===== src/rtl/mem_access_unit.sv =====
// Memory-stage data-bus engine: launches one load/store per op on a split address/data
// handshake bus, aligns store lanes, extracts/extends load data and drains killed ops.
module mem_access_unit #(
    parameter int XLEN   = 64,
    parameter int ADDR_W = 64
) (
    input  logic                clk,
    input  logic                reset,
    input  logic                req_valid,
    input  logic                req_write,
    input  logic [1:0]          req_size,
    input  logic                req_unsigned,
    input  logic [ADDR_W-1:0]   req_addr,
    input  logic [XLEN-1:0]     req_wdata,
    input  logic                flush,
    output logic                stall,
    output logic                resp_valid,
    output logic [XLEN-1:0]     resp_rdata,
    output logic                misalign,
    output logic                dreq_valid,
    output logic [ADDR_W-1:0]   dreq_addr,
    output logic [2:0]          dreq_size,
    output logic [XLEN/8-1:0]   dreq_strobe,
    output logic [XLEN-1:0]     dreq_data,
    input  logic                dresp_addr_ok,
    input  logic                dresp_data_ok,
    input  logic [XLEN-1:0]     dresp_data
);
    localparam int STRB_W = XLEN / 8;
    localparam int OFF_W  = $clog2(STRB_W);

    typedef enum logic [2:0] {IDLE, ADDR, DATA, RESP, DRAIN} state_t;

    function automatic logic [STRB_W-1:0] store_strobe(input logic [1:0] size,
                                                       input logic [OFF_W-1:0] off);
        logic [STRB_W-1:0] lanes;
        lanes = '0;
        for (int i = 0; i < STRB_W; i++) begin
            if (i < (1 << size)) lanes[i] = 1'b1;
        end
        return lanes << off;
    endfunction

    // Bits above the access width replicate its top bit unless zero-extension is requested.
    function automatic logic [XLEN-1:0] load_extend(input logic [XLEN-1:0] word,
                                                    input logic [OFF_W-1:0] off,
                                                    input logic [1:0] size,
                                                    input logic uns);
        logic [XLEN-1:0] shifted;
        logic [XLEN-1:0] result;
        logic            sign;
        shifted = word >> {off, 3'b000};
        result  = '0;
        sign    = 1'b0;
        for (int i = 0; i < XLEN; i++) begin
            if (i < (8 << size)) begin
                result[i] = shifted[i];
                sign      = shifted[i];
            end else begin
                result[i] = sign & ~uns;
            end
        end
        return result;
    endfunction

    state_t              state_q, state_d;
    logic                dreq_valid_q, dreq_valid_d;
    logic [ADDR_W-1:0]   dreq_addr_q, dreq_addr_d;
    logic [2:0]          dreq_size_q, dreq_size_d;
    logic [STRB_W-1:0]   dreq_strobe_q, dreq_strobe_d;
    logic [XLEN-1:0]     dreq_data_q, dreq_data_d;
    logic                op_write_q, op_write_d;
    logic                op_unsigned_q, op_unsigned_d;
    logic                resp_valid_q, resp_valid_d;
    logic [XLEN-1:0]     resp_rdata_q, resp_rdata_d;
    logic                legal;
    logic                launch;
    logic [XLEN-1:0]     load_result;

    assign legal = ((1 << req_size) <= STRB_W) &&
                   ((req_addr[OFF_W-1:0] & OFF_W'((1 << req_size) - 1)) == '0);
    assign launch = req_valid && legal && !flush;
    assign load_result = op_write_q ? '0
                       : load_extend(dresp_data, dreq_addr_q[OFF_W-1:0], dreq_size_q[1:0],
                                     op_unsigned_q);

    always_comb begin
        state_d       = state_q;
        dreq_valid_d  = dreq_valid_q;
        dreq_addr_d   = dreq_addr_q;
        dreq_size_d   = dreq_size_q;
        dreq_strobe_d = dreq_strobe_q;
        dreq_data_d   = dreq_data_q;
        op_write_d    = op_write_q;
        op_unsigned_d = op_unsigned_q;
        resp_valid_d  = 1'b0;
        resp_rdata_d  = resp_rdata_q;
        case (state_q)
            IDLE: begin
                if (launch) begin
                    state_d       = ADDR;
                    dreq_valid_d  = 1'b1;
                    dreq_addr_d   = req_addr;
                    dreq_size_d   = {1'b0, req_size};
                    dreq_strobe_d = req_write ? store_strobe(req_size, req_addr[OFF_W-1:0]) : '0;
                    dreq_data_d   = req_write ? (req_wdata << {req_addr[OFF_W-1:0], 3'b000}) : '0;
                    op_write_d    = req_write;
                    op_unsigned_d = req_unsigned;
                end
            end
            ADDR: begin
                if (flush) begin
                    dreq_valid_d = 1'b0;
                    state_d      = (dresp_addr_ok && !dresp_data_ok) ? DRAIN : IDLE;
                end else if (dresp_addr_ok) begin
                    dreq_valid_d = 1'b0;
                    if (dresp_data_ok) begin
                        state_d      = RESP;
                        resp_valid_d = 1'b1;
                        resp_rdata_d = load_result;
                    end else begin
                        state_d = DATA;
                    end
                end
            end
            DATA: begin
                if (dresp_data_ok) begin
                    if (flush) begin
                        state_d = IDLE;
                    end else begin
                        state_d      = RESP;
                        resp_valid_d = 1'b1;
                        resp_rdata_d = load_result;
                    end
                end else if (flush) begin
                    state_d = DRAIN;
                end
            end
            RESP:    state_d = IDLE;
            DRAIN:   if (dresp_data_ok) state_d = IDLE;
            default: state_d = IDLE;
        endcase
    end

    always_ff @(posedge clk) begin
        if (reset) begin
            state_q       <= IDLE;
            dreq_valid_q  <= 1'b0;
            dreq_addr_q   <= '0;
            dreq_size_q   <= '0;
            dreq_strobe_q <= '0;
            dreq_data_q   <= '0;
            op_write_q    <= 1'b0;
            op_unsigned_q <= 1'b0;
            resp_valid_q  <= 1'b0;
            resp_rdata_q  <= '0;
        end else begin
            state_q       <= state_d;
            dreq_valid_q  <= dreq_valid_d;
            dreq_addr_q   <= dreq_addr_d;
            dreq_size_q   <= dreq_size_d;
            dreq_strobe_q <= dreq_strobe_d;
            dreq_data_q   <= dreq_data_d;
            op_write_q    <= op_write_d;
            op_unsigned_q <= op_unsigned_d;
            resp_valid_q  <= resp_valid_d;
            resp_rdata_q  <= resp_rdata_d;
        end
    end

    // A flush arriving in RESP kills the response already sitting in the register.
    assign resp_valid  = resp_valid_q && !flush;
    assign resp_rdata  = resp_rdata_q;
    assign misalign    = req_valid && !legal && (state_q == IDLE);
    assign stall       = (state_q == IDLE && launch) || (state_q == ADDR) || (state_q == DATA) ||
                         (state_q == DRAIN && req_valid);
    assign dreq_valid  = dreq_valid_q;
    assign dreq_addr   = dreq_addr_q;
    assign dreq_size   = dreq_size_q;
    assign dreq_strobe = dreq_strobe_q;
    assign dreq_data   = dreq_data_q;
endmodule


===== config.mk =====
export PLATFORM = ihp-sg13g2
export DESIGN_NAME = mem_access_unit
export DESIGN_NICKNAME = d
export VERILOG_FILES = /design/src/rtl/mem_access_unit.sv
export SDC_FILE = /design/constraint.sdc
export NUM_CORES = 1
export LEC_CHECK = 0
export BUFFER_PORTS_ARGS = -buffer_cell sg13g2_buf_2
export CORE_MARGIN = 20
export CORE_UTILIZATION = 58
export DETAILED_ROUTE_END_ITERATION = 7
export GPL_ROUTABILITY_DRIVEN = 0
export HOLD_SLACK_MARGIN = 0.12
export PLACE_DENSITY = 0.88
export SLEW_MARGIN = 30
export SYNTH_ARGS = -nofsm -noshare
export SYNTH_HDL_FRONTEND = slang
export SYNTH_SLANG_ARGS = --single-unit

===== constraint.sdc =====
create_clock -name clk -period 1.95 [get_ports clk]
set_input_delay 0.0975 -clock clk [delete_from_list [all_inputs] [get_ports clk]]
set_output_delay 0.0975 -clock clk [all_outputs]
set_load 0.01 [all_outputs]

==> qor.txt, run 1 <==
min-delay src -> req_size[1]
WP data required -> 2.14 ns
R2R Path End -> resp_rdata[47]
Clock Latency Late Sink -> 0.31 ns
max cap viols -> 0
Yosys Warn Count -> 1
synth unique cells -> 36
vias per std cell -> 6.49
period utilisation layout -> 0.956
drt total wl -> 71.8 mm
ys flop type -> dfrbpq_1
maximum VDD drop -> 6630 uV
status -> complete, no violations
RR Startpoint -> dreq_addr[1]
Max Buffers Root-to-Sink -> 3
Synth area leader -> dfrbpq_1
most frequent cell after synthesis -> nand2_1
Post-Route Skew -> 0.0133 ns
post-layout util -> 0.811
initial antenna violation count -> 0
Yosys top cell area share -> 0.454
first-pass GRT wire length -> 103 mm
final worst slack -> 0.0862 ns
share of cells above drive strength 1 -> 0.223
CP Cell Sequence -> buf_2 > inv_1 > a221oi_1 > nor3_1 > a221oi_1 > o21ai_1 > dlygate4sd3_1
Layout Nets -> 2,286
hold path depth -> 4
critical path's slowest cell -> dlygate4sd3_1
Ant. Diodes -> 0
Hold Fails Final Rpt -> 0
Crit Path Max Fanout -> 8
worst slew pin tran -> 0.515 ns
DP HPWL -> 53.5 mm
Cells after DPL -> 1,962
CP Capture Type -> flip-flop
TritonCTS clock tree -> done
die area -> 56,300 um^2
setup TNS -> 0 ns
area of the core -> 37,900 um^2
leakage power -> 0.717 uW
io pins -> 409
hold endpoint -> dreq_size[1]
CTS H-tree lvls -> 2
sequential share of the synthesized area -> 0.454
crit path DAT -> 2.05 ns
via count -> 13.5k
GR Overflow Total -> 0
Critical Path Start Type -> flip-flop
root buf cell -> buf_8
CTS Sinks -> 209
crit path buf inv count -> 3
max-fanout violation count -> 0
TAP cells -> 0
Starting Density -> 0.595
Resize count post-CTS -> 0
Non-Filler Instances -> 2,085
Pre-Repair DR Iteration Count -> 4
peak per-stage delay on the critical path -> 0.40 ns
worst hold path type -> in2reg
pwr/cell area -> 355 nW/um^2
Top delay family on crit path -> buffers and inverters
Mapped Avg Cell Area -> 17.3 um^2
CTS Buf Count -> 32
CP most frequent cell -> a221oi_1
WL/cell -> 34.4 um
post-synthesis cell area -> 22,600 um^2
I/O Buffers -> 407
ranking of synthesized cells by area -> dfrbpq_1, mux2_1, nand2_1
# DRC -> 0
Slew headroom -> 0.795
pin count of the biggest net entering global routing -> 9
Commonest cells post-synth -> nand2_1, dfrbpq_1, mux2_1, a21oi_1, buf_1
crit path kind -> reg2reg
Starting DRT DRC Count -> 1,231
Mapped Cells -> 1,302
synthesized flop and latch total -> 209
Final setup viols -> 0
Vert. Die Dim -> 237 um
total track usage -> 0.161
chip width -> 237 um
vias in the first global route -> 13.3k
Reg2Reg Setup Slack -> 0.09 ns
Setup WS pre-CTS -> 0.232 ns
row count -> 51
Worst-path clk slew -> 0.03 ns
Slew Limit Fails -> 0
Reg2Reg Depth -> 7
Post-DRT Antenna Nets -> 0
Tmin final -> 1.86 ns
FMAX -> 0.537 GHz
Area Growth Syn to Fin -> 36.3%
==> worst max path at each step <==
stage / slack, ns / startpoint / cells past startpoint / to
2_1_floorplan: 0.57 / dreq_addr[1] / 10 / resp_rdata[21]
3_3_place_gp: 0.32 / dreq_addr[1] / 9 / resp_rdata[12]
3_5_place_dp: 0.23 / dreq_addr[1] / 9 / resp_rdata[10]
4_1_cts: 0.12 / dreq_addr[2] / 7 / resp_rdata[47]
5_1_grt: -0.02 / dreq_addr[1] / 7 / resp_rdata[47]
6_report: 0.09 / dreq_addr[1] / 7 / resp_rdata[47]
==> per-layer routing <==
metal | GRT usage | routed length (um)
Metal2 | 0.390 | 34300
Metal3 | 0.246 | 30900
Metal4 | 0.0217 | 6070
Metal5 | 0.00187 | 522
==> power by group <==
group	switching [uW]	total [uW]	internal (uW)
sequential	45.6	5980	5940
combinational	692	1310	614
clock	1290	3620	2340
==> cells in the final DEF (no fill, tap or decap), types with 8 or more instances in the layout <==
master and count:
inv_1 44, mux2_1 170, nor3_1 19, or2_1 8
buf_1 159, a221oi_1 50, mux4_1 30, buf_16 29
a21o_1 24, nand2b_1 13, buf_8 8, dfrbpq_1 209
a21oi_1 118, nand2_1 234, a22oi_1 63, o21ai_1 31
dlygate4sd3_1 85, and2_1 20, tiehi 209, buf_2 418
nor2_1 41, nand3_1 51, or3_1 9, nor2b_1 14
==> stage by stage <==
step / hold WS (ns) / power (uW) / cell area [um^2]
finish: 0.147 / 10900 / 30800
global route: 0.145 / 11100 / 30800
global placement: 0.268 / 7120 / 27900
CTS: 0.126 / 10800 / 30700
floorplan: 0.203 / 6690 / 24100
detailed placement: 0.269 / 7150 / 27900
==> registers in the layout (all words and copies together), names as in the netlist <==
signal,cells
op_unsigned_q,1
dreq_size,2
dreq_strobe,8
dreq_addr,64
state_q,3
resp_valid_q,1
resp_rdata,64
dreq_valid,1
dreq_data,64
op_write_q,1
==> worst reg2reg max path, stage by stage (launching register included) <==
cell,delay (ns)
dfrbpq_1,0.28
buf_2,0.17
inv_1,0.16
a221oi_1,0.23
nor3_1,0.09
a221oi_1,0.31
o21ai_1,0.11
dlygate4sd3_1,0.40
==> layout make-up <==
| cell class | count | area (um^2) |
|---|---|---|
| tie cells | 210 | 1520 |
| inverters | 43 | 234 |
| multi-input cells | 923 | 10900 |
| fillers | 1326 | 7170 |
| clock inverters | 1 | 5.44 |
| flip-flops and latches | 209 | 10200 |
| clock buffers | 34 | 1430 |
| repair buffers | 665 | 6400 |
==> cell families (layout without fill, tap and decap cells) <==
| kind of cell | Yosys count | after routing | synth area share |
|---|---|---|---|
| muxes | 200 | 200 | 0.187 |
| xor gates and xnor gates | 1 | 1 | 0.000643 |
| buffers and inverters | 168 | 743 | 0.0620 |
| AOI/OAI and AO/OA | 287 | 287 | 0.136 |
| other | 2 | 210 | 0.000643 |
| and+or+nand+nor | 435 | 435 | 0.160 |
| DFF | 209 | 209 | 0.454 |
==> what timing repair did <==
action / 4_1_cts / 5_1_grt
endpoints found under the hold margin: 92 / 0
setup buffers: 0 / 3
hold buffers: 85 / 0
setup endpoints to repair: 0 / 1
Power figures use the tool's default switching activity.
==> inputs of run 2 (changes only) <==
- BUFFER_PORTS_ARGS: -buffer_cell sg13g2_buf_2 -> -buffer_cell sg13g2_buf_4
==> run 2 against run 1 <==
Against the previous run:
- combinational power grew 11%
- sequential cell count is the same
- core utilization grew 5.6 points
- clock-buffer cell count is the same
- critical endpoint is now resp_rdata[8]
- largest cell class unchanged
==> qor.txt, run 2 (synthesized netlist as in run 1, its figures left out) <==
crit path kind -> reg2reg
worst hold path type -> in2reg
placed inst area -> 30,100 um^2
CP Capture Type -> flip-flop
CP Cell Sequence -> buf_1 > buf_1 > buf_1 > buf_2 > buf_1 > nor2b_1 > mux2_1 > mux2_1 > nand3_1 > nand3_1
Final Total Pwr -> 11,100 uW
setup TNS -> 0 ns
Post-DRT Antenna Nets -> 0
io pins -> 409
Worst-path clk slew -> 0.03 ns
R2R Path End -> resp_rdata[8]
Starting DRT DRC Count -> 1,289
CTS H-tree lvls -> 2
Post-Route Skew -> 0.0168 ns
vias in the first global route -> 13.3k
CTS Sinks -> 209
Reg2Reg Depth -> 10
CTS Buf Count -> 32
Max Buffers Root-to-Sink -> 3
# DRC -> 0
peak per-stage delay on the critical path -> 0.29 ns
Final setup viols -> 0
hold endpoint -> dreq_size[0]
RSZ-0062 raised after global routing -> no
crit path DAT -> 2.00 ns
TAP cells -> 0
critical path's slowest cell -> dfrbpq_1
Slew headroom -> 0.786
worst slew pin tran -> 0.537 ns
total track usage -> 0.171
Pre-Repair DR Iteration Count -> 5
routed wire length on Metal4 -> 5.83 mm
via count -> 13.6k
# fillers -> 1,171
pin count of the biggest net entering global routing -> 9
RR Startpoint -> dreq_addr[1]
DP HPWL -> 55.9 mm
Metal3 wire len -> 32.6 mm
chip width -> 237 um
post-layout util -> 0.867
Ant. Diodes -> 0
min-delay src -> req_size[0]
WP data required -> 2.12 ns
Clock Latency Late Sink -> 0.31 ns
Starting Density -> 0.595
initial antenna violation count -> 0
max cap viols -> 0
commonest non-fill, non-tap cell in the layout -> buf_4
Layout Nets -> 2,280
first-pass GRT wire length -> 108 mm
max-fanout violation count -> 0
share of cells above drive strength 1 -> 0.219
Top delay family on crit path -> buffers and inverters
period utilisation layout -> 0.938
Vert. Die Dim -> 237 um
row count -> 51
drt total wl -> 75.2 mm
die area -> 56,300 um^2
status -> complete, no violations
FMAX -> 0.546 GHz
Critical Path Start Type -> flip-flop
Hold Fails Final Rpt -> 0
wire length on Metal2 -> 36.6 mm
I/O Buffers -> 407
Area Growth Syn to Fin -> 45.7%
Cells after DPL -> 1,958
highest routed metal layer -> Metal5
commonest cells after routing, fill and taps aside -> buf_4, nand2_1, dfrbpq_1, tiehi, mux2_1
maximum VDD drop -> 6360 uV
root buf cell -> buf_8
Non-Filler Instances -> 2,079
Crit Path Max Fanout -> 8
WL/cell -> 36.2 um
Final Cell Area -> 32,900 um^2
crit path buf inv count -> 5
hold path depth -> 4
area of the core -> 37,900 um^2
Tmin final -> 1.83 ns
vias per std cell -> 6.53
Slew Limit Fails -> 0
pwr/cell area -> 336 nW/um^2
leakage power -> 0.642 uW
GR Overflow Total -> 0
Reg2Reg Setup Slack -> 0.12 ns
TritonCTS clock tree -> done
CP most frequent cell -> buf_1
[run 2: changes by cell type in the layout (fill, tap and decap cells not counted), sizes merged]
| cell | delta |
|---|---|
| buf | -7 |
| dlygate4sd3 | +1 |
[run 2: worst register-to-register path, stage delays in order, from the launching register on]
cell,delay (ns)
dfrbpq_1,0.29
buf_1,0.15
buf_1,0.18
buf_1,0.22
buf_2,0.22
buf_1,0.19
nor2b_1,0.06
mux2_1,0.13
mux2_1,0.12
nand3_1,0.05
nand3_1,0.09
[run 2: through the flow]
step / hold slack [ns] / setup slack (ns)
2_1_floorplan: 0.203 / 0.566
3_3_place_gp: 0.267 / 0.254
3_5_place_dp: 0.270 / 0.161
4_1_cts: 0.126 / 0.164
5_1_grt: 0.131 / 0.0131
6_report: 0.131 / 0.120
[run 2: layer usage]
| metal | vias to the layer above | track usage |
|---|---|---|
| Metal2 | 6483 | 0.427 |
| Metal1 | 6187 | - |
| Metal4 | 19 | 0.0109 |
| Metal5 | - | 0 |
| Metal3 | 877 | 0.263 |
[run 2: worst max path at each step]
stage | start | endpoint | slack [ns] | depth (start not counted)
3_5_place_dp | dreq_addr[1] | resp_rdata[8] | 0.16 | 10
5_1_grt | dreq_addr[1] | resp_rdata[11] | 0.01 | 9
2_1_floorplan | dreq_addr[1] | resp_rdata[21] | 0.57 | 10
3_3_place_gp | dreq_addr[1] | resp_rdata[8] | 0.25 | 10
6_report | dreq_addr[1] | resp_rdata[8] | 0.12 | 10
4_1_cts | dreq_addr[1] | resp_rdata[11] | 0.16 | 9
[run 2: where the power goes]
group | switching [uW] | total, uW | internal (uW)
Combinational | 717 | 1450 | 731
Clock | 1290 | 3630 | 2340
Sequential | 50.7 | 5990 | 5940
[run 2: area by class of cell]
| type | count | area (um^2) | share of cell area |
|---|---|---|---|
| multi-input combinational | 923 | 10900 | 0.332 |
| sequential | 209 | 10200 | 0.311 |
| tie | 210 | 1520 | 0.0463 |
| inverter | 43 | 234 | 0.00711 |
| clock buffer | 34 | 1430 | 0.0436 |
| clock inverter | 1 | 5.44 | 0.000165 |
| timing repair buffer | 659 | 8540 | 0.260 |
[run 2: what timing repair did]
item,in CTS,in global routing
hold endpoints to repair,96,0
gates resized for setup,0,0
setup buffers,0,0
hold buffers,86,0
